**src/rtl/taito_video_pkg.sv**
```systemverilog
// Shared video-pipeline types and default geometry for the pixel serializer.
// Latency: none (types and constants only).
// Backpressure: none (types and constants only).
package taito_video_pkg;

   localparam int DEF_NUM_CH = 2;
   localparam int DEF_WIDTH  = 8;

   typedef enum logic [0:0] {
      PS_IDLE  = 1'b0,
      PS_SHIFT = 1'b1
   } pixser_state_t;

endpackage

```
**src/rtl/taito_pixel_serializer_if.sv**
```systemverilog
// Parallel-word load channel from the tile/sprite ROM fetch into the pixel serializer.
// Latency: pure wiring, no registers.
// Backpressure: word moves on a clock edge only when load_valid && load_ready.
interface taito_pixel_serializer_if
   import taito_video_pkg::*;
#(
   parameter int NUM_CH = DEF_NUM_CH,
   parameter int WIDTH  = DEF_WIDTH
);

   logic                    load_valid;
   logic                    load_ready;
   logic                    load_rev;
   logic [NUM_CH*WIDTH-1:0] load_data;

   // Fetch side offers words.
   modport master (
      output load_valid,
      output load_rev,
      output load_data,
      input  load_ready
   );

   // Serializer side accepts words.
   modport slave (
      input  load_valid,
      input  load_rev,
      input  load_data,
      output load_ready
   );

endinterface

```
**src/rtl/pixser_hold_buf.sv**
```systemverilog
// One-deep holding register (plane data + flip flag) with a full flag, for gapless reload.
// Latency: written word is visible on rd_data/rd_rev one cycle after wr_en.
// Backpressure: none internally; the owner must not write while full unless reading in the same cycle.
module pixser_hold_buf #(
   parameter int DW = 16
) (
   input  logic          clk,
   input  logic          clear,
   input  logic          wr_en,
   input  logic [DW-1:0] wr_data,
   input  logic          wr_rev,
   input  logic          rd_en,
   output logic          full,
   output logic [DW-1:0] rd_data,
   output logic          rd_rev
);

   // Capture on write; a read without a write just releases the slot.
   always_ff @(posedge clk) begin
      if (clear) begin
         full    <= 1'b0;
         rd_data <= '0;
         rd_rev  <= 1'b0;
      end else if (wr_en) begin
         full    <= 1'b1;
         rd_data <= wr_data;
         rd_rev  <= wr_rev;
      end else if (rd_en) begin
         full    <= 1'b0;
      end
   end

endmodule

```
**src/rtl/taito_pixel_serializer.sv**
```systemverilog
// Loads NUM_CH plane words together and shifts them out one bit per pix_ce, MSB- or LSB-first per word.
// Latency: word accepted at edge N is on out from edge N; the pix_ce of the accept cycle does not shift it.
// Backpressure: load_ready only in IDLE or on the last-bit step; with TAITO_PIXSER_HOLDBUF_EN, whenever the buffer is empty.
module taito_pixel_serializer
   import taito_video_pkg::*;
#(
   parameter int  NUM_CH = DEF_NUM_CH,
   parameter int  WIDTH  = DEF_WIDTH,
   localparam int CW     = $clog2(WIDTH)
) (
   input  logic                    clk,
   input  logic                    clear,
   input  logic                    pix_ce,
   taito_pixel_serializer_if.slave ld,
   output logic [NUM_CH-1:0]       out,
   output logic                    busy,
   output logic [CW-1:0]           bit_idx
);

   localparam logic [CW-1:0] LAST_IDX = CW'(WIDTH - 1);

   pixser_state_t           state_q, state_d;
   logic [CW-1:0]           idx_q, idx_d;
   logic                    rev_q;
   logic                    is_last;
   logic                    last_step;
   logic                    rdy;
   logic                    accept;
   logic                    load_word;
   logic                    drop_word;
   logic [NUM_CH*WIDTH-1:0] src_data;
   logic                    src_rev;

   assign is_last   = (idx_q == LAST_IDX);
   assign last_step = (state_q == PS_SHIFT) && pix_ce && is_last;

`ifdef TAITO_PIXSER_HOLDBUF_EN
   logic                    buf_wr;
   logic                    buf_rd;
   logic                    buf_full;
   logic [NUM_CH*WIDTH-1:0] buf_data;
   logic                    buf_rev;

   pixser_hold_buf #(
      .DW (NUM_CH*WIDTH)
   ) u_hold_buf (
      .clk     (clk),
      .clear   (clear),
      .wr_en   (buf_wr),
      .wr_data (ld.load_data),
      .wr_rev  (ld.load_rev),
      .rd_en   (buf_rd),
      .full    (buf_full),
      .rd_data (buf_data),
      .rd_rev  (buf_rev)
   );

   assign rdy = !buf_full;
`else
   // Without a buffer a word can only land when the shifter is free this cycle.
   assign rdy = (state_q == PS_IDLE) || last_step;
`endif

   assign ld.load_ready = rdy;
   assign accept        = ld.load_valid && rdy;

   // FSM state register.
   always_ff @(posedge clk) begin
      if (clear) state_q <= PS_IDLE;
      else       state_q <= state_d;
   end

   // Next state, bit counter and word-source selection.
   always_comb begin
      state_d   = state_q;
      idx_d     = idx_q;
      load_word = 1'b0;
      drop_word = 1'b0;
      src_data  = ld.load_data;
      src_rev   = ld.load_rev;
`ifdef TAITO_PIXSER_HOLDBUF_EN
      buf_wr    = 1'b0;
      buf_rd    = 1'b0;
`endif
      unique case (state_q)
         PS_IDLE: begin
            if (accept) begin
               load_word = 1'b1;
               state_d   = PS_SHIFT;
               idx_d     = '0;
            end
         end
         PS_SHIFT: begin
`ifdef TAITO_PIXSER_HOLDBUF_EN
            // Mid-word arrivals park in the buffer; overridden below when they go straight in.
            buf_wr = accept;
`endif
            if (pix_ce) begin
               if (!is_last) begin
                  idx_d = idx_q + CW'(1);
               end else begin
                  idx_d = '0;
`ifdef TAITO_PIXSER_HOLDBUF_EN
                  if (buf_full) begin
                     buf_rd    = 1'b1;
                     load_word = 1'b1;
                     src_data  = buf_data;
                     src_rev   = buf_rev;
                  end else if (accept) begin
                     buf_wr    = 1'b0;
                     load_word = 1'b1;
                  end else begin
                     drop_word = 1'b1;
                     state_d   = PS_IDLE;
                  end
`else
                  if (accept) begin
                     load_word = 1'b1;
                  end else begin
                     drop_word = 1'b1;
                     state_d   = PS_IDLE;
                  end
`endif
               end
            end
         end
      endcase
   end

   // Bit index and per-word flip flag.
   always_ff @(posedge clk) begin
      if (clear) begin
         idx_q <= '0;
         rev_q <= 1'b0;
      end else begin
         idx_q <= idx_d;
         if (load_word)      rev_q <= src_rev;
         else if (drop_word) rev_q <= 1'b0;
      end
   end

   // Per-plane word register and serial bit select.
   for (genvar c = 0; c < NUM_CH; c++) begin : g_plane
      logic [WIDTH-1:0] plane_q;

      // Plane word: loaded on accept or buffer transfer, zeroed when the stream ends.
      always_ff @(posedge clk) begin
         if (clear)          plane_q <= '0;
         else if (load_word) plane_q <= src_data[c*WIDTH +: WIDTH];
         else if (drop_word) plane_q <= '0;
      end

      assign out[c] = (state_q == PS_SHIFT) &&
                      (rev_q ? plane_q[idx_q] : plane_q[LAST_IDX - idx_q]);
   end

   assign busy    = (state_q == PS_SHIFT);
   assign bit_idx = idx_q;

endmodule

```
**src/flat_wrapper.sv**
```systemverilog
// flat-port wrapper written by rule: the top's interface ports become plain ports
module taito_pixel_serializer_flat import taito_video_pkg::*;
#(
   parameter int  NUM_CH = DEF_NUM_CH,
   parameter int  WIDTH  = DEF_WIDTH,
   localparam int CW     = $clog2(WIDTH)
)
  (clk, clear, pix_ce, out, busy, bit_idx, ld_load_valid, ld_load_rev, ld_load_data, ld_load_ready);
  taito_pixel_serializer_if #(.NUM_CH(NUM_CH), .WIDTH(WIDTH)) ld_i ();
  input  logic clk;
  input  logic clear;
  input  logic pix_ce;
  output logic [NUM_CH-1:0] out;
  output logic busy;
  output logic [CW-1:0] bit_idx;
  input wire logic [$bits(ld_i.load_valid)-1:0] ld_load_valid;
  input wire logic [$bits(ld_i.load_rev)-1:0] ld_load_rev;
  input wire logic [$bits(ld_i.load_data)-1:0] ld_load_data;
  output wire logic [$bits(ld_i.load_ready)-1:0] ld_load_ready;
  assign ld_i.load_valid = ld_load_valid;
  assign ld_i.load_rev = ld_load_rev;
  assign ld_i.load_data = ld_load_data;
  assign ld_load_ready = ld_i.load_ready;
  taito_pixel_serializer #(.NUM_CH(NUM_CH), .WIDTH(WIDTH)) u_core (.clk(clk), .clear(clear), .pix_ce(pix_ce), .ld(ld_i), .out(out), .busy(busy), .bit_idx(bit_idx));
endmodule
```
**config.mk**
```make
export PLATFORM = asap7
export DESIGN_NAME = taito_pixel_serializer_flat
export DESIGN_NICKNAME = d
export VERILOG_FILES = /design/src/rtl/taito_video_pkg.sv /design/src/rtl/taito_pixel_serializer_if.sv /design/src/rtl/pixser_hold_buf.sv /design/src/rtl/taito_pixel_serializer.sv /design/src/flat_wrapper.sv
export SDC_FILE = /design/constraint.sdc
export NUM_CORES = 1
export LEC_CHECK = 0
export BUFFER_PORTS_ARGS = -buffer_cell BUFx3_ASAP7_75t_R
export CORE_ASPECT_RATIO = 0.5
export CORE_MARGIN = 1
export CORE_UTILIZATION = 49
export CORNER = TC
export CTS_BUF_LIST = BUFx8_ASAP7_75t_R
export CTS_CLUSTER_DIAMETER = 50
export DETAILED_ROUTE_END_ITERATION = 16
export PLACE_DENSITY = 0.77
export RECOVER_POWER = 50
export SLEW_MARGIN = 25
export SYNTH_ARGS = -nofsm -noshare
export SYNTH_HDL_FRONTEND = slang
export SYNTH_SLANG_ARGS = --single-unit
export TNS_END_PERCENT = 50
```
**constraint.sdc**
```tcl
# times in ps, capacitances in fF
create_clock -name clk -period 260 [get_ports clk]
set_clock_uncertainty 5 [all_clocks]
set_input_delay 52 -clock clk [delete_from_list [all_inputs] [get_ports clk]]
set_output_delay 52 -clock clk [all_outputs]
set_load 0.5 [all_outputs]
```
### Word level (Yosys, flattened, before mapping)

Cells that the tools add are included.

* flip-flop bits (word level): 21
* input bits: 21
* output and inout port bits: 7
* word-level logic and storage cells: 51

* add/subtract/negate cells: 2
* magnitude comparators: 2
* eq/ne operators: 3
* multiplexer cells: 30
* bitwise logic cells: 1
* reduce and logical (&&, ||, !) cells: 8

Operator list (number)
* two-way mux 8 bit: 3
* two-way mux 1 bit: 17
* binary-select mux 1 bit (select 3 bit): 4
* two-way mux 3 bit: 3
* < comparator 3 x 4 -> 1 bit, second input constant: 2
* one-hot mux 3 bit (2 select lines): 1
* logical AND 1 bit: 5
* one-hot mux 1 bit (2 select lines): 2
* adder 3 x 1 -> 3 bit, second input constant: 1
* == test 3 bit, second input constant: 1
* subtractor 3 bit, first input constant: 1
* != test 2 x 1 -> 1 bit, second input constant: 1
* != test 2 bit, second input constant: 1
* AND reduction 2 bit: 1
* nonzero test 2 bit: 1
* logical OR 1 bit: 1
* inverter 1 bit: 1

### Logic depth before layout (Yosys ltp)

Gate-level depths: netlist of run 1.

* word-level depth: 10
* gate-level depth with buffers: 6
* depth with buffers taken out: 5

### Least setup slack after synthesis of run 1

OpenSTA, ideal clock, no wires.

* kind: reg2out
* start point: reg u_core.idx_q[0], in the netlist u_core.bit_idx[0]
* end point: out out[1]
* arrival time: 217.7 ps
* data required time: 203.0 ps
* setup slack: -14.7 ps
* stages on the path, launching flop included: 7
* buffers on the path: 1
* cell sequence: DFFHQNx1 > INVx2 > BUFx3 > AO21x1 > AO22x1 > OR4x1 > NAND2x1

* word-level cells in the longest chain between the ends: 5
* elaborated cells between the ends (all ways): 7
* classes of those cells: 1 x add/sub; 5 x mux; 1 x reduce/logical

RTL lines
* start: declaration: line taito_pixel_serializer.sv:23 `logic [CW-1:0] idx_q, idx_d;`
* start signal: assignment: line taito_pixel_serializer.sv:136 `idx_q <= idx_d;`
* subtractor 3 bit: line taito_pixel_serializer.sv:154 `(rev_q ? plane_q[idx_q] : plane_q[LAST_IDX - idx_q]);`
* binary-select mux 1 bit (select 3 bit): line taito_pixel_serializer.sv:154
* two-way mux 1 bit (not written as such): line taito_pixel_serializer.sv:154
* two-way mux 1 bit (*): line taito_pixel_serializer.sv:154
* logical AND 1 bit (*): line taito_pixel_serializer.sv:153 `assign out[c] = (state_q == PS_SHIFT) &&`
* end: declaration: line flat_wrapper.sv:13 `output logic [NUM_CH-1:0] out;`

Every way passes the cells marked *; elsewhere a longest branch is shown, timed or not. The select of a mux whose other input is x is not followed.

### Worst setup path after layout of run 1

* start point: reg u_core.idx_q[0], in the netlist u_core.bit_idx[0]
* end point: out out[0]

The elaborated chain is that of the path after synthesis.

==> results.sh, run 1 <==
export IMPL_status="finished with violations"
export IMPL_failed_checks="negative setup slack"
export IMPL_dieArea_sq_um=63.52
export IMPL_area_growth_synth_to_final_pct=27.11
export IMPL_num_io_pins=28
export IMPL_postCtsHoldBufs=0
export IMPL_setup_slack_ps=-76.90
export IMPL_routed_wl_um=318
export IMPL_ys_ff_latch=21
export IMPL_critPathMaxFanout=6
export IMPL_cts_resized=0
export IMPL_setup_viol_count_final=20
export IMPL_power_leakage_uw=0.02095
export IMPL_use_m4_pct=2.766
export IMPL_overflow=0
export IMPL_final_common_cell="BUFx3"
export IMPL_grt_pass1_vias=1279
export IMPL_tns_ps=-334.1
export IMPL_max_freq_mhz=2968
export IMPL_crit_arrival_ps=280
export IMPL_drcViolationCount=0
export IMPL_max_cap_violations=0
export IMPL_syn_area_per_cell_sq_um=0.1255
export IMPL_slew_headroom_pct=77.42
export IMPL_grt_util_all_layers_pct=6.807
export IMPL_p_switching_uw=56.53
export IMPL_hpwl_um=244.5
export IMPL_m2_usage_pct=15.30
export IMPL_crit_path_start_kind="register"
export IMPL_yosysWarnings=1
export IMPL_cts_reportedPaths_clkPinSlew_ps=17
export IMPL_drive_gt1_share_pct=49.71
export IMPL_die_w_um=10.32
export IMPL_vias=1279
export IMPL_use_m3_pct=12.76
export IMPL_dpl_cell_area_sq_um=20.92
export IMPL_clk_latency_ps=46
export IMPL_clock_sinks=21
export IMPL_power_density_mw_per_mm2=10680
export IMPL_grt_pass1_wl_um=540
export IMPL_wl_per_cell_um=1.551
export IMPL_drt_initial_drc_count=44
export IMPL_seq_area_frac_synth_pct=36.14
export IMPL_min_period_ps=336.9
export IMPL_numCtsBuffers=3
export IMPL_gp_congestion=0.5112
export IMPL_syn_inst=135
export IMPL_cts_setup_buffers=0
export IMPL_finalCoreUtilization_pct=64.36
export IMPL_hold_viol=0
export IMPL_io_buffers=27
export IMPL_syn_area_sq_um=16.94
export IMPL_viasPerCell=6.239
export IMPL_nets=197
export IMPL_pwr_share_clk_pct=32.9
export IMPL_worstSetupPathType="reg2out"
export IMPL_grt_max_degree=18
export IMPL_cts_root_buf="BUFx8"
export IMPL_slew_viol_final=0
export IMPL_power_frac_seq_pct=46.3
export IMPL_initial_core_util_pct=50.63
export IMPL_hold_class="in2reg"
export IMPL_required_ps=203
export IMPL_final_area_sq_um=21.53
export IMPL_ys_types=22
export IMPL_top_usage_layer="M2"
export IMPL_clockBufferDepth=2
export IMPL_ir_worst_vdd_mv=3.017
export IMPL_die_height_um=6.158
export IMPL_power_frac_comb_pct=20.8
export IMPL_core_sq_um=33.46
export IMPL_cts_tree="done"
export IMPL_fin_crit_sh_pct=129.6
export IMPL_final_cell_mix="BUFx3 (41), INVx1 (22), AND2x2 (21)"
export IMPL_htreeDepth=1
export IMPL_crit_path_end_kind="output port"
export IMPL_dr_pass1_iters=2
export IMPL_power_uw=230.1
export IMPL_worst_pin_slew_ps=72.26
export IMPL_diodes=0
export IMPL_hold_slack_ps=14.17
export IMPL_p_int_uw=173.5
export IMPL_swShare_pct=24.57
export IMPL_detail_route_antenna_nets=0
export IMPL_fill_cells=203
export IMPL_syn_num_nets=156
export IMPL_fp_row_count=15
export IMPL_rsz0062_at_grt="yes"
-- through the flow --
stage,setup WS [ps],std cells
finish,-76.90,205
global route,-83.18,205
CTS,-77.44,205
detailed placement,-25.56,201
global placement,-24.46,201
floorplan,-12.26,135
-- metal layers --
layer,wire (um),share of wire (%),vias to the layer above
M5,15,4.7,0
M2,141,44,662
M7,0,0,-
M4,27,8.5,18
M1,-,-,543
M3,134,42,56
M6,0,0,0
-- area by class of cell --
class | count | area, sq um | area share, %
Multi-Input combinational cell | 85 | 9.156 | 42.52
Sequential cell | 21 | 6.138 | 28.50
Inverter | 23 | 1.021 | 4.739
Tap cell | 30 | 0.8748 | 4.062
Clock buffer | 3 | 0.5249 | 2.437
Timing Repair Buffer | 42 | 3.732 | 17.33
Clock inverter | 1 | 0.08748 | 0.4062
-- cells by family (layout without fill, tap and decap cells) --
kind of cell           after synthesis  after routing  share of synthesized area [%]
buffers and inverters               29             69                          9.811
flip-flops                          21             21                          36.14
AND/OR/NAND/NOR                     36             36                          19.19
AO/OA/AOI/OAI                       48             48                          33.91
XOR/XNOR                             1              1                         0.9466
-- power by group through the flow --
stage / clock [uW] / sequential, uW / combinational [uW]
floorplan: 0 / 109 / 33.3
global placement: 0 / 110 / 47.4
detailed placement: 0 / 110 / 47.9
CTS: 76.4 / 107 / 48.1
global route: 80.0 / 107 / 50.1
finish: 75.7 / 107 / 47.8
-- worst max-delay path: stages, from the launching register on --
cell and delay (ps):
DFFHQNx2 68, BUFx3 29, AND2x2 21, AO21x1 21, AO221x1 30, AO221x1 33
AOI21x1 12, BUFx3 20
-- state kept, by name (all words and copies together) (netlist names) --
name	flops
u_core.busy	1
u_core.g_plane.plane_q	16
u_core.rev_q	1
u_core.bit_idx	3
-- cells in the mapped netlist, drive strengths merged --
cell    number  share of area (%)
AOI21        3                2.1
XNOR2        1               0.95
AO22        23                 19
NAND2        2                1.0
BUF          6                3.8
OR4          2                1.2
INV         23                6.0
AND3         5                2.7
AND2        21                 11
AO221        2                1.7
OR3          3                1.5
AO21        16                8.3
NOR2         2                1.4
AO31         1                1.4
OR2          1               0.52
OA21         3                1.8
DFFHQN      21                 36
-- worst paths after layout --
path / start / slack, ps / end / cells past startpoint
max: u_core.bit_idx[0] / -77 / out[0] / 7
min: clear / 14 / u_core.bit_idx[1] / 2
min reg2reg: u_core.g_plane[0].plane_q[5] / 68 / u_core.g_plane[0].plane_q[5] / 2
max reg2reg: u_core.bit_idx[0] / -9 / u_core.g_plane[0].plane_q[1] / 5
No activity file was read; power rests on OpenSTA's default activity.
==> run 2, diff against run 1 <==
--- a/config.mk
+++ b/config.mk
@@ -8,12 +8,12 @@
 export BUFFER_PORTS_ARGS = -buffer_cell BUFx3_ASAP7_75t_R
 export CORE_ASPECT_RATIO = 0.5
 export CORE_MARGIN = 1
-export CORE_UTILIZATION = 49
+export CORE_UTILIZATION = 40
 export CORNER = TC
 export CTS_BUF_LIST = BUFx8_ASAP7_75t_R
 export CTS_CLUSTER_DIAMETER = 50
 export DETAILED_ROUTE_END_ITERATION = 16
-export PLACE_DENSITY = 0.77
+export PLACE_DENSITY = 0.65
 export RECOVER_POWER = 50
 export SLEW_MARGIN = 25
 export SYNTH_ARGS = -nofsm -noshare
==> run 2 against run 1 <==
The run still ends with negative setup slack unresolved. Power rose by 0.15%. Utilization is 9.0 points lower. Highest routed layer unchanged. Critical endpoint is now out[1]. Hold slack gained 0.21 ps. Routed wire length rose by 2.2%. Critical path type unchanged. First-iteration DRC count shrank 73%.
==> results.sh, run 2 (synthesized netlist as in run 1, its figures left out) <==
export IMPL_required_ps=203
export IMPL_cts_reportedPaths_clkPinSlew_ps=17
export IMPL_slew_headroom_pct=80.16
export IMPL_drt_initial_drc_count=12
export IMPL_tns_ps=-431.9
export IMPL_cts_root_buf="BUFx8"
export IMPL_nets=197
export IMPL_initial_core_util_pct=42.97
export IMPL_cts_setup_buffers=0
export IMPL_ir_worst_vdd_mv=3.910
export IMPL_dieArea_sq_um=73.96
export IMPL_top_register="u_core.g_plane.plane_q"
export IMPL_final_cell_mix="BUFx3 (38), INVx1 (22), DFFHQNx1 (20)"
export IMPL_die_w_um=11.20
export IMPL_setup_slack_ps=-76.93
export IMPL_area_growth_synth_to_final_pct=28.74
export IMPL_detail_route_antenna_nets=0
export IMPL_crit_path_end_kind="output port"
export IMPL_htreeDepth=1
export IMPL_critPathLaunch="u_core.bit_idx[0]"
export IMPL_status="finished with violations"
export IMPL_overflow=0
export IMPL_power_density_mw_per_mm2=10560
export IMPL_routed_wl_um=325
export IMPL_clock_sinks=21
export IMPL_p_int_uw=174.9
export IMPL_fp_row_count=16
export IMPL_p_switching_uw=55.52
export IMPL_swShare_pct=24.10
export IMPL_numCtsBuffers=3
export IMPL_cp_top_family="simple AND/OR/NAND/NOR gates"
export IMPL_dr_wl_m3_um=123
export IMPL_setup_viol_count_final=22
export IMPL_clk_latency_ps=46
export IMPL_critical_path_max_stage_delay_ps=70
export IMPL_num_io_pins=28
export IMPL_power_frac_comb_pct=21.7
export IMPL_hpwl_um=253.3
export IMPL_cp_slowest_cell="DFFHQNx2"
export IMPL_pwr_share_clk_pct=32.2
export IMPL_failed_checks="negative setup slack"
export IMPL_drcViolationCount=0
export IMPL_crit_path_start_kind="register"
export IMPL_path_buf_inv=2
export IMPL_worstSetupPathType="reg2out"
export IMPL_power_frac_seq_pct=46.1
export IMPL_cts_tree="done"
export IMPL_crit_chain="BUFx6f, AND2x2, AO21x1, AO22x1, OR4x1, NAND2x1, BUFx3"
export IMPL_fill_cells=215
export IMPL_worst_pin_slew_ps=63.49
export IMPL_clockBufferDepth=2
export IMPL_largest_register_ffs=16
export IMPL_hold_class="in2reg"
export IMPL_wl_m4_um=28
export IMPL_die_height_um=6.602
export IMPL_timing_rr_start="u_core.bit_idx[0]"
export IMPL_viasPerCell=6.193
export IMPL_dr_pass1_iters=2
export IMPL_hold_viol=0
export IMPL_rsz0062_at_grt="yes"
export IMPL_path_depth=7
export IMPL_core_sq_um=39.42
export IMPL_highest_layer="M5"
export IMPL_power_uw=230.4
export IMPL_grt_pass1_wl_um=548
export IMPL_grt_util_all_layers_pct=5.880
export IMPL_holdCritStartpoint="clear"
export IMPL_vias=1282
export IMPL_min_path_cells=2
export IMPL_crit_arrival_ps=280
export IMPL_reg2regPathDepth=5
export IMPL_power_leakage_uw=0.02144
export IMPL_max_freq_mhz=2968
export IMPL_gp_congestion=0.5246
export IMPL_fin_crit_sh_pct=129.6
export IMPL_grt_max_degree=18
export IMPL_final_common_cell="BUFx3"
export IMPL_critPathMaxFanout=7
export IMPL_diodes=0
export IMPL_drive_gt1_share_pct=49.71
export IMPL_wl_m2_um=161
export IMPL_grt_pass1_vias=1276
export IMPL_io_buffers=27
export IMPL_postCtsHoldBufs=0
export IMPL_min_period_ps=336.9
export IMPL_slew_viol_final=0
export IMPL_wl_per_cell_um=1.570
export IMPL_max_cap_violations=0
run 2: cell count changes in the layout (fill, tap and decap cells not counted):
cell    before  now
BUFx3       41   38
BUFx6f       1    3
AND2x4       0    2
AND2x2      21   19
BUFx2        0    1
run 2: repair_timing:
action                                  in CTS  in global routing
gates cloned                                 0                  0
resized for setup                            4                  1
endpoints found under the hold margin        0                  0
endpoints found under the setup margin      20                 22
pin swaps                                    4                  2
run 2: final cells by class:
class                   count  area, sq um  share of cell area, %
clock inverters             1      0.08748                 0.4011
clock buffers               3       0.5249                  2.406
repair buffers             42        3.835                  17.58
multi-input cells          85        9.273                  42.51
flip-flops and latches     21        6.138                  28.14
well taps                  32       0.9331                  4.278
inverters                  23        1.021                  4.679
run 2: through the flow:
step                setup slack, ps  hold WS [ps]  instance area [sq um]  std cells  util (%)
floorplan                    -12.26         41.71                  16.96        135         -
global placement             -24.39         64.07                  20.98        203     53.22
detailed placement           -25.43         63.87                  20.98        203     53.22
CTS                          -77.04         13.73                  21.77        207     55.21
global route                 -84.31         14.79                  21.81        207     55.33
finish                       -76.93         14.38                  21.81        207     55.33
run 2: worst paths after layout:
check / end / slack [ps]
max: out[1] / -77
min: u_core.bit_idx[1] / 14
max reg2reg: u_core.g_plane[0].plane_q[4] / -15
min reg2reg: u_core.g_plane[0].plane_q[1] / 68
run 2: routing by layer:
layer / vias up / GRT usage (%)
M7: - / 0
M6: 0 / 0
M5: 0 / 1.870
M4: 17 / 2.791
M3: 60 / 9.473
M2: 662 / 14.74
M1: 543 / -
run 2: power by group through the flow:
stage	Clock, uW	Sequential (uW)	Combinational [uW]
2_1_floorplan	0	109	33.3
3_3_place_gp	0	109	48.7
3_5_place_dp	0	109	48.9
4_1_cts	76.0	106	49.9
5_1_grt	78.5	106	52.5
6_report	74.2	106	50.0
==> run 3, diff against run 2 <==
--- a/config.mk
+++ b/config.mk
@@ -5,6 +5,7 @@
 export SDC_FILE = /design/constraint.sdc
 export NUM_CORES = 1
 export LEC_CHECK = 0
+export ABC_AREA = 1
 export BUFFER_PORTS_ARGS = -buffer_cell BUFx3_ASAP7_75t_R
 export CORE_ASPECT_RATIO = 0.5
 export CORE_MARGIN = 1
@@ -13,7 +14,6 @@
 export CTS_BUF_LIST = BUFx8_ASAP7_75t_R
 export CTS_CLUSTER_DIAMETER = 50
 export DETAILED_ROUTE_END_ITERATION = 16
-export PLACE_DENSITY = 0.65
 export RECOVER_POWER = 50
 export SLEW_MARGIN = 25
 export SYNTH_ARGS = -nofsm -noshare
==> run 3 against run 2 <==
The run still ends with negative setup slack unresolved. Sequential share of layout area fell by 3.2 points. Critical path depth rose by 1. Register-to-register slack improved by 4 ps. Critical endpoint unchanged.
==> results.sh, run 3 <==
export IMPL_dieArea_sq_um=84.96
export IMPL_hold_class="in2reg"
export IMPL_power_frac_seq_pct=46.0
export IMPL_reg2regPathDepth=9
export IMPL_grt_pass1_vias=1390
export IMPL_core_sq_um=48.81
export IMPL_slew_viol_final=0
export IMPL_synth_common_cells="NOR2x1 (33), OAI21x1 (22), DFFHQNx1 (21)"
export IMPL_routed_wl_um=392
export IMPL_synth_fa_ha_area_share_pct=0
export IMPL_crit_arrival_ps=247
export IMPL_overflow=0
export IMPL_syn_num_nets=173
export IMPL_timing_rr_end="u_core.g_plane[1].plane_q[0]"
export IMPL_power_leakage_uw=0.02250
export IMPL_detail_route_antenna_nets=0
export IMPL_postCtsHoldBufs=0
export IMPL_status="finished with violations"
export IMPL_vias=1415
export IMPL_grt_max_degree=19
export IMPL_clockBufferDepth=2
export IMPL_dr_pass1_iters=2
export IMPL_final_area_sq_um=24.54
export IMPL_yosysWarnings=1
export IMPL_largest_register_ffs=16
export IMPL_crit_path_end_kind="output port"
export IMPL_synth_ff_type="DFFHQNx1"
export IMPL_min_period_ps=303.7
export IMPL_synth_comb_area_leader="compound AO/OA/AOI/OAI gates"
export IMPL_die_w_um=12.07
export IMPL_seq_area_frac_synth_pct=30.17
export IMPL_p_switching_uw=69.47
export IMPL_initial_core_util_pct=41.58
export IMPL_path_buf_inv=3
export IMPL_rsz0062_at_grt="yes"
export IMPL_wl_m2_um=179
export IMPL_worstHoldEndpoint="u_core.rev_q"
export IMPL_synth_top_area_share_pct=30.17
export IMPL_drt_initial_drc_count=25
export IMPL_cts_root_buf="BUFx8"
export IMPL_die_height_um=7.037
export IMPL_final_cell_mix="BUFx3 (34), NOR2x1 (32), OAI21x1 (22)"
export IMPL_power_frac_comb_pct=23.4
export IMPL_synth_most_common_cell="NOR2x1"
export IMPL_synth_xor_area_share_pct=0
export IMPL_swShare_pct=29.24
export IMPL_max_cap_violations=0
export IMPL_syn_inst=152
export IMPL_crit_chain="BUFx6f, BUFx6f, NOR2x1, OAI21x1, AOI21x1, OAI21x1, AOI21x1, BUFx3"
export IMPL_viasPerCell=6.374
export IMPL_fin_crit_sh_pct=116.8
export IMPL_clock_sinks=21
export IMPL_setup_viol_count_final=20
export IMPL_max_freq_mhz=3292
export IMPL_wl_per_cell_um=1.766
export IMPL_diodes=0
export IMPL_finalCoreUtilization_pct=50.27
export IMPL_crit_path_start_kind="register"
export IMPL_top_register="u_core.g_plane.plane_q"
export IMPL_failed_checks="negative setup slack"
export IMPL_numCtsBuffers=3
export IMPL_hpwl_um=277.9
export IMPL_synthTopCellsByArea="DFFHQNx1 (30%), NOR2x1 (14%), OAI21x1 (13%)"
export IMPL_pwr_share_clk_pct=30.6
export IMPL_p_int_uw=168.0
export IMPL_ys_ff_latch=21
export IMPL_wl_m4_um=28
export IMPL_htreeDepth=1
export IMPL_gp_congestion=0.4891
export IMPL_area_growth_synth_to_final_pct=20.91
export IMPL_async_flop_share_pct=0
export IMPL_critical_path_max_stage_delay_ps=58
export IMPL_yosysTopAreaCell="DFFHQNx1"
export IMPL_nets=208
export IMPL_num_io_pins=28
export IMPL_synthSimpleGateAreaFrac_pct=25.50
export IMPL_fp_row_count=18
export IMPL_final_common_cell="BUFx3"
export IMPL_dr_wl_m3_um=171
export IMPL_clk_latency_ps=46
export IMPL_cts_tree="done"
export IMPL_timing_rr_start="u_core.bit_idx[0]"
export IMPL_worstSetupPathType="reg2out"
export IMPL_cts_reportedPaths_clkPinSlew_ps=17
export IMPL_critPathMaxFanout=8
export IMPL_synth_compound_area_share_pct=33.69
export IMPL_ir_worst_vdd_mv=2.180
export IMPL_path_depth=8
export IMPL_dpl_cell_area_sq_um=22.85
export IMPL_cp_top_family="buffers and inverters"
export IMPL_grt_util_all_layers_pct=5.698
export IMPL_setup_slack_ps=-43.74
export IMPL_grt_pass1_wl_um=624
export IMPL_worst_pin_slew_ps=85.20
export IMPL_ff2ff_setup_slack_ps=-11
export IMPL_syn_area_per_cell_sq_um=0.1335
export IMPL_io_buffers=27
export IMPL_drive_gt1_share_pct=31.18
export IMPL_hold_viol=0
export IMPL_slew_headroom_pct=73.38
export IMPL_syn_area_sq_um=20.30
export IMPL_power_density_mw_per_mm2=9680
export IMPL_ys_types=22
export IMPL_required_ps=203
export IMPL_min_path_cells=3
export IMPL_cp_slowest_cell="DFFHQNx1"
export IMPL_drcViolationCount=0
export IMPL_holdCritStartpoint="ld_load_rev"
-- run 3: cell types whose count changed in the layout (fill, tap and decap cells not counted), moves of 8 or more --
cell	before	now
NOR2x1	1	32
AND2x2	19	1
AO22x2	10	0
AO22x1	13	0
AO21x1	16	1
OAI22x1	0	17
OAI21x1	0	22
NAND2x1	2	19
INVx1	22	4
AOI21x1	3	11
-- run 3: cell type report --
| cell class | instances | area, sq um |
|---|---|---|
| Clock buffer | 3 | 0.5249 |
| Sequential cell | 21 | 6.124 |
| Multi-Input combinational cell | 113 | 12.25 |
| Clock inverter | 1 | 0.05832 |
| Fill cell | 253 | 24.28 |
| Tap cell | 36 | 1.050 |
| Timing Repair inverter | 1 | 0.1458 |
| Inverter | 8 | 0.5686 |
| Timing Repair Buffer | 39 | 3.820 |
-- run 3: per-stage QoR --
step	cells	setup slack, ps	total power, uW	TNS (ps)	hold WS (ps)
finish	222	-43.74	237.5	-237.0	21.50
global route	222	-53.37	244.1	-412.5	20.58
CTS	219	-42.85	235.7	-334.1	21.98
detailed placement	211	4.224	161.6	0	55.49
global placement	211	6.085	161.4	0	56.07
floorplan	152	3.235	151.9	0	52.13
-- run 3: tightest hold or removal path, cell delays in order --
cell     delay, ps
BUFx3           14
NAND2x1         12
OAI22x1          9
-- run 3: what timing repair did --
action / 4_1_cts / 5_1_grt
cloned: 1 / 1
endpoints found under the setup margin: 3 / 21
pin swaps: 0 / 5
gates resized for setup: 3 / 6
setup buffers: 3 / 2
endpoints found under the hold margin: 0 / 0
-- run 3: how the worst max path moves through the flow --
| stage | startpoint | endpoint | slack, ps |
|---|---|---|---|
| final | u_core.bit_idx[0] | out[1] | -44 |
| after floorplan | u_core.bit_idx[0] | out[0] | 3 |
| after CTS | u_core.bit_idx[0] | out[1] | -43 |
| after global routing | u_core.bit_idx[0] | out[1] | -53 |
| after detailed placement | u_core.bit_idx[0] | out[1] | 4 |
| after global placement | u_core.bit_idx[0] | out[1] | 6 |
-- run 3: power by group through the flow --
stage | clock network, uW | logic, uW | registers (uW)
global placement | 0 | 49.1 | 112
finish | 72.6 | 55.6 | 109
detailed placement | 0 | 49.3 | 112
floorplan | 0 | 40.2 | 112
CTS | 73.6 | 52.7 | 109
global route | 76.5 | 58.1 | 110
-- run 3: per-layer routing --
| layer | up-vias | track usage, % | share of wire [%] |
|---|---|---|---|
| M1 | 580 | - | - |
| M2 | 757 | 12.91 | 46 |
| M3 | 63 | 10.80 | 44 |
| M4 | 15 | 2.442 | 7.1 |
| M5 | 0 | 1.721 | 3.3 |
| M6 | 0 | 0 | 0 |
| M7 | - | 0 | 0 |
-- run 3: logic make-up (layout without fill, tap and decap cells) --
| kind of cell | after synthesis | in the layout |
|---|---|---|
| DFF | 21 | 21 |
| and+or+nand+nor | 57 | 58 |
| AOI/OAI and AO/OA | 55 | 55 |
| buffers and inverters | 19 | 52 |
